### config.mk
export PLATFORM = ihp-sg13g2
export DESIGN_NAME = imem_port_arbiter
export DESIGN_NICKNAME = d
export VERILOG_FILES = /design/src/rtl/imem_port_arbiter.sv
export SDC_FILE = /design/constraint.sdc
export NUM_CORES = 1
export LEC_CHECK = 0
export BUFFER_PORTS_ARGS = -buffer_cell sg13g2_buf_2
export CORE_MARGIN = 22
export CORE_UTILIZATION = 28
export CTS_CLUSTER_DIAMETER = 40
export DETAILED_ROUTE_END_ITERATION = 6
export GPL_TIMING_DRIVEN = 1
export PLACE_DENSITY_LB_ADDON = 0.2
export SLEW_MARGIN = 30
export SYNTH_ARGS = -nofsm -noshare
export SYNTH_HDL_FRONTEND = slang
export SYNTH_SLANG_ARGS = --single-unit
export TNS_END_PERCENT = 50
### constraint.sdc
create_clock -name clk -period 1.5 [get_ports clk]
set_clock_uncertainty 0.05 [all_clocks]
set_input_delay 0.225 -clock clk [delete_from_list [all_inputs] [get_ports clk]]
set_output_delay 0.225 -clock clk [all_outputs]
set_load 0.03 [all_outputs]
### src/rtl/imem_port_arbiter.sv
// imem_port_arbiter: shares one single-port imem array between the core fetch port and the loader port.
// Latency: grant is combinational in the request cycle; rvalid/rdata/err follow exactly 1 cycle later.
// Backpressure: requesters hold req until gnt; loader wins ties, fetch is forced after MAX_LD_BURST loader grants.
// Option: define IMEM_WR_LOCK_EN to lock out loader writes from the first fetch grant after reset.
// Ports: clk/rst; fetch port i_fetch_* / o_fetch_*; loader port i_ld_* / o_ld_*; array port o_mem_* / i_mem_rdata.
module imem_port_arbiter #(
   parameter int          MEM_DEPTH    = 2048,
   parameter int          AW           = $clog2(MEM_DEPTH),
   parameter int          MAX_LD_BURST = 4,
   parameter logic [31:0] NOP_INSTR    = 32'h0000_0013
) (
   input  logic          clk,
   input  logic          rst,
   input  logic          i_fetch_req,
   input  logic [31:0]   i_fetch_addr,
   output logic          o_fetch_gnt,
   output logic          o_fetch_rvalid,
   output logic [31:0]   o_fetch_rdata,
   output logic          o_fetch_err,
   input  logic          i_ld_req,
   input  logic          i_ld_we,
   input  logic [31:0]   i_ld_addr,
   input  logic [31:0]   i_ld_wdata,
   output logic          o_ld_gnt,
   output logic          o_ld_rvalid,
   output logic [31:0]   o_ld_rdata,
   output logic          o_ld_err,
   output logic          o_mem_en,
   output logic          o_mem_we,
   output logic [AW-1:0] o_mem_addr,
   output logic [31:0]   o_mem_wdata,
   input  logic [31:0]   i_mem_rdata
);

   localparam int            CW        = $clog2(MAX_LD_BURST + 1);
   localparam logic [CW-1:0] BURST_MAX = CW'(MAX_LD_BURST);
   localparam logic [31:0]   DEPTH_W   = 32'(MEM_DEPTH);

   // response tag: which port owns the array output in the current cycle
   localparam logic [1:0] TAG_NONE  = 2'd0;
   localparam logic [1:0] TAG_FETCH = 2'd1;
   localparam logic [1:0] TAG_LOAD  = 2'd2;

   logic [CW-1:0] burst_cnt;
   logic [1:0]    tag;
   logic          rsp_err;
   logic          rsp_rd;      // loader response carries array read data
   logic          fetch_legal;
   logic          ld_legal;
   logic          fetch_wins;
   logic          ld_do;       // loader access actually reaches the array
   logic          wr_block;

   assign fetch_legal = (i_fetch_addr[1:0] == 2'b00) && ({2'b00, i_fetch_addr[31:2]} < DEPTH_W);
   assign ld_legal    = (i_ld_addr[1:0] == 2'b00) && ({2'b00, i_ld_addr[31:2]} < DEPTH_W);

   // Fetch only takes a contested cycle once the loader has used up its burst allowance.
   assign fetch_wins  = i_fetch_req && (!i_ld_req || (burst_cnt == BURST_MAX));

   // No grants while in reset, so nothing touches the array and no response is queued.
   assign o_fetch_gnt = !rst && fetch_wins;
   assign o_ld_gnt    = !rst && i_ld_req && !fetch_wins;

`ifdef IMEM_WR_LOCK_EN
   logic wr_lock;

   always_ff @(posedge clk) begin
      if (rst) begin
         wr_lock <= 1'b0;
      end else if (o_fetch_gnt) begin
         wr_lock <= 1'b1;
      end
   end

   assign wr_block = wr_lock && i_ld_we;
`else
   assign wr_block = 1'b0;
`endif

   assign ld_do       = o_ld_gnt && ld_legal && !wr_block;
   assign o_mem_en    = (o_fetch_gnt && fetch_legal) || ld_do;
   assign o_mem_we    = ld_do && i_ld_we;
   assign o_mem_addr  = o_fetch_gnt ? i_fetch_addr[AW+1:2] : i_ld_addr[AW+1:2];
   assign o_mem_wdata = i_ld_wdata;

   always_ff @(posedge clk) begin
      if (rst) begin
         tag       <= TAG_NONE;
         rsp_err   <= 1'b0;
         rsp_rd    <= 1'b0;
         burst_cnt <= '0;
      end else begin
         rsp_err <= o_fetch_gnt ? !fetch_legal : (o_ld_gnt && (!ld_legal || wr_block));
         rsp_rd  <= ld_do && !i_ld_we;

         if (o_fetch_gnt) begin
            tag <= TAG_FETCH;
         end else if (o_ld_gnt) begin
            tag <= TAG_LOAD;
         end else begin
            tag <= TAG_NONE;
         end

         // Counts loader grants taken while fetch is waiting; any fetch grant or idle fetch restarts it.
         if (!i_fetch_req || o_fetch_gnt) begin
            burst_cnt <= '0;
         end else if (o_ld_gnt && (burst_cnt != BURST_MAX)) begin
            burst_cnt <= burst_cnt + CW'(1);
         end
      end
   end

   assign o_fetch_rvalid = (tag == TAG_FETCH);
   assign o_fetch_err    = o_fetch_rvalid && rsp_err;
   assign o_fetch_rdata  = !o_fetch_rvalid ? 32'h0 : (rsp_err ? NOP_INSTR : i_mem_rdata);

   assign o_ld_rvalid    = (tag == TAG_LOAD);
   assign o_ld_err       = o_ld_rvalid && rsp_err;
   assign o_ld_rdata     = (o_ld_rvalid && rsp_rd) ? i_mem_rdata : 32'h0;

endmodule

; ---- Word-level counts from Yosys, hierarchy flattened
; Index checks and enable logic that the tools add are counted.
[word_totals]
ff_bits = 7
wordCells = 48
input_bits = 133
output_inout_bits = 115
[classes]
muxes = 7
n_eq_ne = 4
add_sub_neg = 1
n_lt_le_gt_ge = 2
n_reduce_logical = 29
[op_table]
columns = operator, n
row1 = 2-to-1 mux 32 bit, 3
row2 = < comparator 30 x 12 -> 1 bit (second input constant), 2
row3 = logical AND 1 bit, 15
row4 = 2-to-1 mux 11 bit, 1
row5 = logical NOT 1 bit, 7
row6 = logical NOT 2 bit, 2
row7 = OR reduction 2 bit, 2
row8 = adder 3 x 1 -> 3 bit (second input constant), 1
row9 = equality test 3 bit (second input constant), 1
row10 = logical OR 1 bit, 3
row11 = inequality test 3 bit (second input constant), 1
row12 = equality test 2 x 1 -> 1 bit (second input constant), 1
row13 = equality test 2 bit (second input constant), 1
row14 = 2-to-1 mux 1 bit, 2
row15 = 2-to-1 mux 2 bit, 1

; ---- Depth between registers and ports, before layout
; Gate-level depths: netlist (run 1).
[logic_depth]
depth_word = 7
depth_mapped = 6

; ---- Worst setup path after synthesis (run 1)
; Ideal clock, no wire load.
[synth_timing]
path_type = register to output
from = reg tag[1]
to = out o_ld_rdata[10]
path_slack_ns = 0.213
path_buffers = 2
required_ns = 1.225
path_stages_with_launch = 6
arrival_time_ns = 1.012
cell_sequence = dfrbpq_1 > nor2b_1 > and2_1 > buf_1 > buf_1 > and2_1
[synth_via]
elab_chain_cells = 3
[synth_rtl]
columns = item, line_no
row1 = start: declaration, 45  ; logic [1:0] tag;
row2 = start signal: assignment, 88  ; tag <= TAG_NONE;
row3 = start signal: assignment, 97  ; tag <= TAG_FETCH;
row4 = start signal: assignment, 99  ; tag <= TAG_LOAD;
row5 = equality test 2 bit, 117  ; assign o_ld_rvalid = (tag == TAG_LOAD);
row6 = net o_ld_rvalid, 25  ; output logic o_ld_rvalid,
row7 = logical AND 1 bit, 119  ; assign o_ld_rdata = (o_ld_rvalid && rsp_rd) ? i_mem_rdata : 32'h0;
row8 = 2-to-1 mux 32 bit, 119
row9 = end: declaration, 26  ; output logic [31:0] o_ld_rdata,
; The timed path passes the listed nets, and every way through them passes these cells.

; ---- Final worst setup path (run 1)
[layout_timing]
from = reg burst_cnt[1]
to = out o_mem_addr[5]
[layout_via]
elab_chain_cells = 5
[layout_rtl]
columns = item, line_no
row1 = start: declaration, 44  ; logic [CW-1:0] burst_cnt;
row2 = start signal: assignment, 108  ; burst_cnt <= burst_cnt + CW'(1);
row3 = equality test 3 bit, 58  ; assign fetch_wins = i_fetch_req && (!i_ld_req || (burst_cnt == BURST_MAX));
row4 = logical OR 1 bit, 58
row5 = logical AND 1 bit, 58
row6 = logical AND 1 bit, 61  ; assign o_fetch_gnt = !rst && fetch_wins;
row7 = 2-to-1 mux 11 bit, 83  ; assign o_mem_addr = o_fetch_gnt ? i_fetch_addr[AW+1:2] : i_ld_addr[AW+1:2];
row8 = end: declaration, 30  ; output logic [AW-1:0] o_mem_addr,
; Every way passes these cells.

==> impl_metrics.tcl, run 1 <==
set metrics [dict create \
    die_area_sq_um 16200 \
    dp_hpwl_microns 8500 \
    worstReg2RegStart "burst_cnt[1]$_SDFFE_PP0P_" \
    multi_input_area_sq_um 1220 \
    fmax_mhz 700 \
    synthXorXnorAreaFrac_pct 0.748 \
    start_util_pct 29.5 \
    worstPathRequired_ns 1.22 \
    slowest_stage "dfrbpq_2" \
    synth_compound_area_share_pct 2.52 \
    use_metal4_pct 0.0591 \
    clkSinkCount 7 \
    end_kind "output port" \
    ys_warn_count 1 \
    grt_overflow 0 \
    gr-max-usage-layer "Metal3" \
    hold_path_end "rsp_rd$_SDFF_PP0_" \
    grt_use_metal3_pct 15.3 \
    outcome "finished, final reports clean" \
    drv_cap 0 \
    clock_latency_ns 0.16 \
    gp_congestion 0.631 \
    finalWirelength_microns 9320 \
    worst_hold_path_type "primary input to flip-flop" \
    cp_num_buf_inv 3 \
    final_util_pct 53.6 \
    grt_max_degree 9 \
    p_int_uw 458 \
    timing.final.crit_share_pct 95.3 \
    crit_path_frequent_cell "buf_2" \
    ys_types 23 \
    fin_area_sq_um 3530 \
    pin_count 248 \
    drv_fanout 0 \
    clk_path_buf_depth 2 \
    hold_buffers 0 \
    rows 21 \
    path_max_fanout 4 \
    drt_iter0_markers 43 \
    cts_root_buffer "buf_4" \
    drive_gt1_share_pct 58.1 \
    peakVddDrop_v 0.00108 \
    worst_slack_ns 0.0710 \
    rsz0062_at_grt "yes" \
    critPathTopFamily "simple AND/OR/NAND/NOR gates" \
    finalSetupTns_ns 0 \
    power.switching_uw 148 \
    p_comb_share_pct 37.6 \
    path_cells "nand2b_2 > o21ai_1 > nand3_1 > inv_4 > buf_2 > mux2_1 > buf_2" \
    power_uw 606 \
    route.detailed.drc 0 \
    r2r-end "rsp_err$_SDFF_PP0_" \
    fin_nets 475 \
    synthMuxAreaShare_pct 11.5 \
    nFillCells 417 \
    syn_area_sq_um 1940 \
    cts_made_buffers 3 \
    min_period_ns 1.43 \
    start_kind "flip-flop" \
    final_max_slew_viol_count 0 \
    cp_slowest_stage_delay_ns 0.20 \
    post-place-ws_ns 0.140 \
    p_leak_nw 215 \
    antenna-diode-count 0 \
    finalHoldViolations 0 \
    pwr-share-clk_pct 19.1 \
    reg2reg_setup_slack_ns 0.55 \
    ys_seq_area_share_pct 17.7 \
    min-delay-start "i_ld_we" \
    reg2reg_depth 5 \
    die_h_microns 127 \
    portBuffers 183 \
    vias_per_cell 4.55 \
    crit_type "flip-flop to output port" \
    dp_cells 334 \
    layout.cells.non_filler 341 \
    ys_ff_latch 7 \
    synth_comb_area_leader "simple AND/OR/NAND/NOR gates" \
    hold_depth 2 \
    dr.pass1.iters 4 \
    grt_pass1_wl_microns 12300 \
    die_w_microns 127 \
    p_per_area_nw_per_um2 172 \
    synthSimpleGateAreaFrac_pct 47.9 \
    cts.clk_slew.worst_paths_ns 0.03 \
    power_frac_seq_pct 43.2 \
    arrival_ns 1.15 \
    ant_nets 0 \
    syn_to_final_growth_pct 82.0 \
    place_area_sq_um 3410 \
    fp.coreArea_sq_um 6590 \
    hold_slack_ns 0.137 \
    cp.depth 7 \
    use_metal2_pct 13.4 \
    register_area_sq_um 345 \
    via_count 1552 \
    num_tap_cells 0 \
    max_slew_margin_pct 91.5 \
    syn_avg_cell_area_sq_um 11.2 \
    netlist_instances 174 \
    sw_frac_of_total_pct 24.4 \
    cts_tree "built" \
    antenna_found_initial 0 \
    wl_per_cell_microns 27.3 \
    h-tree-depth 1 \
    grt_usage_pct 7.26 \
    grt_pass1_vias 1647 \
    setup_violations 0 \
    tightest_slew_ns 0.213 \
]
==> state kept, by name (all words and copies together), names as in the netlist <==
name / count
burst_cnt: 3
rsp_err: 1
rsp_rd: 1
tag: 2
==> metal layers <==
| layer | share of wire (%) | up-vias | wire length [microns] |
|---|---|---|---|
| Metal3 | 60 | 6 | 5590 |
| Metal5 | 0 | - | 0 |
| Metal2 | 40 | 692 | 3690 |
| Metal1 | - | 854 | - |
| Metal4 | 0.35 | 0 | 33 |
==> kinds of logic after synthesis <==
| group | Yosys count |
|---|---|
| buf+inv | 46 |
| xor+xnor | 1 |
| compound gates | 5 |
| simple gates | 102 |
| flops | 7 |
| mux | 12 |
| other cells | 1 |
==> synth_stat cells (all sizes together) <==
| cell | count | area [sq um] |
|---|---|---|
| a21o | 1 | 12.7 |
| and2 | 65 | 590 |
| buf | 40 | 336 |
| dfrbpq | 7 | 343 |
| inv | 6 | 38.1 |
| mux2 | 12 | 223 |
| nand2 | 3 | 21.8 |
| nand2b | 4 | 41.7 |
| nand3 | 1 | 9.07 |
| nand4 | 2 | 21.8 |
| nor2 | 10 | 72.6 |
| nor2b | 4 | 36.3 |
| nor3 | 4 | 36.3 |
| nor4 | 8 | 87.1 |
| o21ai | 4 | 36.3 |
| or4 | 1 | 14.5 |
| tiehi | 1 | 7.26 |
| xnor2 | 1 | 14.5 |
==> power groups by stage <==
| stage | Combinational, mW | Sequential [mW] | Clock, mW |
|---|---|---|---|
| 6_report | 0.228 | 0.262 | 0.116 |
| 5_1_grt | 0.243 | 0.262 | 0.129 |
| 4_1_cts | 0.220 | 0.262 | 0.118 |
| 3_5_place_dp | 0.218 | 0.264 | 0 |
| 3_3_place_gp | 0.217 | 0.264 | 0 |
| 2_1_floorplan | 0.150 | 0.263 | 0 |
==> layout by cell type, fill, tap and decap left out, drive strengths merged <==
master  Yosys  final
a21o        1      1
and2       65     65
buf        40    200
dfrbpq      7      7
inv         6      7
mux2       12     12
nand2       3      3
nand2b      4      4
nand3       1      1
nand4       2      2
nor2       10     10
nor2b       4      4
nor3        4      4
nor4        8      8
o21ai       4      4
or4         1      1
tiehi       1      7
xnor2       1      1
==> area by class of cell <==
class / count / share of cell area, %
inverters: 6 / 1.08
multi-input cells: 120 / 34.6
clock buffers: 3 / 1.23
repair buffers: 197 / 51.8
clock inverters: 1 / 0.154
tie cells: 7 / 1.44
flip-flops and latches: 7 / 9.76
==> worst max path at each step <==
stage                              startpoint              to
finish              burst_cnt[1]$_SDFFE_PP0P_   o_mem_addr[5]
global route        burst_cnt[1]$_SDFFE_PP0P_  o_mem_addr[10]
CTS                 burst_cnt[1]$_SDFFE_PP0P_   o_mem_addr[1]
detailed placement  burst_cnt[1]$_SDFFE_PP0P_   o_mem_addr[1]
global placement    burst_cnt[1]$_SDFFE_PP0P_   o_mem_addr[1]
floorplan                   tag[1]$_SDFF_PP0_  o_ld_rdata[10]
==> repair_timing <==
item / 4_1_cts / 5_1_grt
resized for setup: 0 / 12
setup buffers: 1 / 2
endpoints found under the setup margin: 7 / 22
pin swaps: 1 / 1
No activity file was read; power rests on OpenSTA's default activity.
==> run 2: changes to the inputs <==
--- a/config.mk
+++ b/config.mk
@@ -7,5 +7,5 @@
 export LEC_CHECK = 0
 export BUFFER_PORTS_ARGS = -buffer_cell sg13g2_buf_2
-export CORE_MARGIN = 22
+export CORE_ASPECT_RATIO = 1.2
 export CORE_UTILIZATION = 28
 export CTS_CLUSTER_DIAMETER = 40
==> constraint.sdc (replaced) <==
create_clock -name clk -period 1.5 [get_ports clk]
set_clock_uncertainty 0.05 [all_clocks]
set_input_delay 0 -clock clk [delete_from_list [all_inputs] [get_ports clk]]
set_output_delay 0 -clock clk [all_outputs]
set_load 0.03 [all_outputs]
==> run 2 against run 1 <==
Effect of this change: die area decreased by 13%; largest power group is now combinational cells; critical path type unchanged; sequential share of layout area decreased by 1.3 points; critical path depth unchanged; total power increased by 16%; via count increased by 8.5%; wire length increased by 14%; final cell count increased by 9.7%; design area increased by 14%; clock power about the same; global-route usage increased by 2.4 points.
==> impl_metrics.tcl, run 2 (synthesis gave the netlist of run 1 again) <==
set metrics [dict create \
    outcome "finished, final reports clean" \
    power_uw 704 \
    slowest_stage "dfrbpq_1" \
    p_per_area_nw_per_um2 174 \
    start_util_pct 29.6 \
    reg2reg_setup_slack_ns 0.56 \
    layout_commonest_cell "buf_2" \
    max_slew_margin_pct 89.7 \
    path_max_fanout 7 \
    pin_count 248 \
    hold_path_end "burst_cnt[2]$_SDFFE_PP0P_" \
    dp_hpwl_microns 7910 \
    setup_violations 0 \
    rows 23 \
    largest_register_ffs 3 \
    vias_per_cell 4.50 \
    drt_iter0_markers 98 \
    arrival_ns 1.30 \
    multi_input_area_sq_um 1220 \
    dr.pass1.iters 4 \
    layout.cells.non_filler 374 \
    place_area_sq_um 3380 \
    antenna-diode-count 0 \
    worstReg2RegStart "burst_cnt[0]$_SDFFE_PP0P_" \
    num_tap_cells 0 \
    tightest_slew_ns 0.259 \
    gp_congestion 0.607 \
    cts_tree "built" \
    grt_max_degree 9 \
    final_cell_mix "buf_2, and2_1, dlygate4sd3_1" \
    grt_pass1_vias 1793 \
    p_leak_nw 194 \
    cp_slowest_stage_delay_ns 0.20 \
    hold_depth 4 \
    end_kind "output port" \
    via_count 1684 \
    path_cells "nand2b_2 > o21ai_1 > nand3_1 > inv_4 > buf_2 > mux2_1 > buf_2" \
    finalHoldViolations 0 \
    route.detailed.drc 0 \
    fp.coreArea_sq_um 6550 \
    clock_latency_ns 0.16 \
    reg2reg_depth 3 \
    cts_resized 0 \
    min_period_ns 1.35 \
    drive_gt1_share_pct 51.3 \
    die_w_microns 111 \
    fmax_mhz 741 \
    cts_root_buffer "buf_4" \
    h-tree-depth 1 \
    min-delay-start "rst" \
    die_area_sq_um 14000 \
    drv_fanout 0 \
    dp_cells 333 \
    clkSinkCount 7 \
    syn_to_final_growth_pct 108 \
    grt_pass1_wl_microns 14500 \
    cts.clk_slew.worst_paths_ns 0.03 \
    worstPathRequired_ns 1.45 \
    wl_per_cell_microns 28.4 \
    die_h_microns 126 \
    portBuffers 183 \
    fin_area_sq_um 4040 \
    top_register "burst_cnt" \
    final_max_slew_viol_count 0 \
    finalWirelength_microns 10600 \
    drv_cap 0 \
    peakVddDrop_v 0.00296 \
    worst_hold_path_type "primary input to flip-flop" \
    crit_type "flip-flop to output port" \
    register_area_sq_um 343 \
    r2r-end "burst_cnt[0]$_SDFFE_PP0P_" \
    reg.largest.list "burst_cnt x3, tag x2" \
    fin_nets 508 \
    crit_path_frequent_cell "buf_2" \
    clk_path_buf_depth 2 \
    grt_overflow 0 \
    finalSetupTns_ns 0 \
    grt_usage_pct 9.70 \
    nFillCells 366 \
    rsz0062_at_grt "no" \
    cts_made_buffers 3 \
    ant_nets 0 \
    antenna_found_initial 0 \
    start_kind "flip-flop" \
    timing.final.crit_share_pct 89.9 \
]
## run 2: worst max path at each step
stage | start | end | slack, ns | cells after the start
2_1_floorplan | tag[1]$_SDFF_PP0_ | o_ld_rdata[10] | 0.44 | 5
3_3_place_gp | burst_cnt[1]$_SDFFE_PP0P_ | o_mem_addr[2] | 0.34 | 7
3_5_place_dp | burst_cnt[1]$_SDFFE_PP0P_ | o_mem_addr[3] | 0.31 | 7
4_1_cts | burst_cnt[1]$_SDFFE_PP0P_ | o_mem_addr[3] | 0.12 | 7
5_1_grt | burst_cnt[1]$_SDFFE_PP0P_ | o_mem_addr[5] | 0.007 | 7
6_report | burst_cnt[1]$_SDFFE_PP0P_ | o_mem_addr[3] | 0.15 | 7
## run 2: where the power goes
| group | internal [mW] | switching, mW |
|---|---|---|
| sequential | 0.258 | 0.00298 |
| clock | 0.0749 | 0.0432 |
| combinational | 0.167 | 0.158 |
## run 2: critical path: cells and delay by family, from the launching register on
kind	cells	cell delay [ns]
compound gates	1	0.09
buf+inv	3	0.35
flops	1	0.20
mux	1	0.18
simple gates	2	0.32
## run 2: layout make-up
class,instances,share of cell area (%)
sequential,7,8.49
clock buffer,3,1.08
tie,7,1.26
multi-input combinational,120,30.2
inverter,6,0.944
timing repair buffer,230,57.9
clock inverter,1,0.135
## run 2: per-stage QoR
stage	utilization, %	setup WS (ns)	hold slack [ns]
6_report	61.6	0.151	0.0202
5_1_grt	61.6	0.00687	0.0374
4_1_cts	61.6	0.120	0.0155
3_5_place_dp	51.6	0.315	-0.0499
3_3_place_gp	51.6	0.338	-0.0499
2_1_floorplan	-	0.438	0.00278
## run 2: what timing repair did
action,in CTS,in global routing
hold endpoints to repair,36,0
setup buffers,0,0
endpoints found under the setup margin,0,0
hold buffers,37,0
## run 2: metal layers
layer   wire [microns]  global-route usage (%)
Metal5               0                       0
Metal4              42                       0
Metal3            5170                    16.3
Metal2            5410                    23.4
==> run 3: changes to the inputs <==
CORE_UTILIZATION = 25   (was 28)
clock period = 1.19 ns   (was 1.5 ns; I/O delays follow)
==> run 3 against run 2 <==
Effect of this change: global-route usage down 0.67 points; largest cell class unchanged; worst hold slack about the same; die area up 8.4%; highest routed layer unchanged; the run now ends with negative setup slack unresolved.
==> impl_metrics.tcl, run 3 (synthesis gave the netlist of run 1 again) <==
set metrics [dict create \
    die_area_sq_um 15200 \
    fin_nets 514 \
    antenna_found_initial 0 \
    final_max_slew_viol_count 0 \
    via_count 1763 \
    reg.largest.list "burst_cnt x3, tag x2" \
    cts_root_buffer "buf_4" \
    tightest_slew_ns 0.231 \
    grt_pass1_wl_microns 14900 \
    worstReg2RegStart "burst_cnt[1]$_SDFFE_PP0P_" \
    grt_usage_pct 9.03 \
    register_area_sq_um 345 \
    path_cells "nand2b_2 > o21ai_1 > nand3_1 > buf_4 > inv_8 > buf_16 > mux2_2 > buf_8" \
    drv_fanout 0 \
    path_max_fanout 8 \
    portBuffers 183 \
    cts.clk_slew.worst_paths_ns 0.03 \
    place_area_sq_um 3410 \
    dr.pass1.iters 4 \
    dp_hpwl_microns 7720 \
    rsz0062_at_grt "yes" \
    worstPathRequired_ns 1.14 \
    slowest_stage "dfrbpq_2" \
    fin_area_sq_um 4240 \
    vias_per_cell 4.64 \
    p_leak_nw 250 \
    crit_type "flip-flop to output port" \
    peakVddDrop_v 0.00215 \
    die_w_microns 115 \
    clk_path_buf_depth 2 \
    fp.coreArea_sq_um 7580 \
    outcome "finished with violations" \
    pin_count 248 \
    start_kind "flip-flop" \
    max_slew_margin_pct 90.8 \
    end_kind "output port" \
    grt_overflow 0 \
    timing.final.crit_share_pct 100 \
    num_tap_cells 0 \
    drv_cap 0 \
    p_per_area_nw_per_um2 216 \
    largest_register_ffs 3 \
    start_util_pct 25.6 \
    power_uw 914 \
    route.detailed.drc 0 \
    min_period_ns 1.19 \
    fmax_mhz 838 \
    top_register "burst_cnt" \
    final_cell_mix "buf_2, and2_1, dlygate4sd3_1" \
    antenna-diode-count 0 \
    layout_commonest_cell "buf_2" \
    ant_nets 0 \
    cts_tree "built" \
    finalHoldViolations 0 \
    post-place-ws_ns 0.0590 \
    finalWirelength_microns 10800 \
    drt_iter0_markers 89 \
    cp_slowest_stage_delay_ns 0.18 \
    drive_gt1_share_pct 53.2 \
    worst_slack_ns -0.00326 \
    clkSinkCount 7 \
    wl_per_cell_microns 28.5 \
    multi_input_area_sq_um 1230 \
    gp_congestion 0.654 \
    syn_to_final_growth_pct 118 \
    final_util_pct 56.0 \
    rows 25 \
    setup_violations 3 \
    crit_path_start "burst_cnt[1]$_SDFFE_PP0P_" \
    nFillCells 442 \
    die_h_microns 132 \
    min-delay-start "rst" \
    worst_hold_path_type "primary input to flip-flop" \
    grt_pass1_vias 1775 \
    cts_made_buffers 3 \
    finalSetupTns_ns -0.00452 \
    failed_checks "negative setup slack" \
    h-tree-depth 1 \
    grt_max_degree 9 \
    clock_latency_ns 0.16 \
    arrival_ns 1.14 \
]
run 3: critical path, delay by kind of cell, from the launching register on:
kind                   cells  cell delay, ns
AND/OR/NAND/NOR            2            0.21
buffers and inverters      4            0.30
AO/OA/AOI/OAI              1            0.11
flip-flops                 1            0.18
multiplexers               1            0.18
run 3: final timing paths:
path / end / slack (ns) / cells after the start
setup / recovery: o_mem_addr[0] / -0.003 / 8
hold / removal: burst_cnt[2]$_SDFFE_PP0P_ / 0.02 / 4
setup reg to reg: rsp_err$_SDFF_PP0_ / 0.24 / 6
hold reg to reg: burst_cnt[2]$_SDFFE_PP0P_ / 0.31 / 2
run 3: power breakdown:
group          internal (mW)  switching [mW]  total, mW
clock                 0.0944          0.0526      0.147
sequential             0.326         0.00423      0.330
combinational          0.232           0.205      0.437
total                  0.652           0.262      0.914
run 3: layout make-up:
cell class | instances | area share, %
repair buffers | 236 | 59.4
multi-input cells | 120 | 29.0
flip-flops and latches | 7 | 8.13
tie cells | 7 | 1.20
inverters | 6 | 1.07
clock buffers | 3 | 1.03
clock inverters | 1 | 0.128
run 3: metrics by stage:
| stage | hold WS, ns | std cells |
|---|---|---|
| after floorplan | 0.00278 | 180 |
| after global placement | -0.0499 | 334 |
| after detailed placement | -0.0499 | 334 |
| after CTS | 0.0197 | 379 |
| after global routing | 0.0511 | 380 |
| final | 0.0202 | 380 |
run 3: metal layers:
metal | track usage, % | vias up | wire length [microns]
Metal5 | 0 | - | 0
Metal4 | 0 | 0 | 54
Metal3 | 14.7 | 15 | 4970
Metal2 | 22.5 | 817 | 5820
Metal1 | - | 931 | -
run 3: repair_timing:
action,in CTS,in global routing
setup endpoints to repair,11,57
endpoints found under the hold margin,36,0
pin swaps,1,2
resized for setup,8,16
cloned,0,0
hold buffers,36,0
setup buffers,5,1
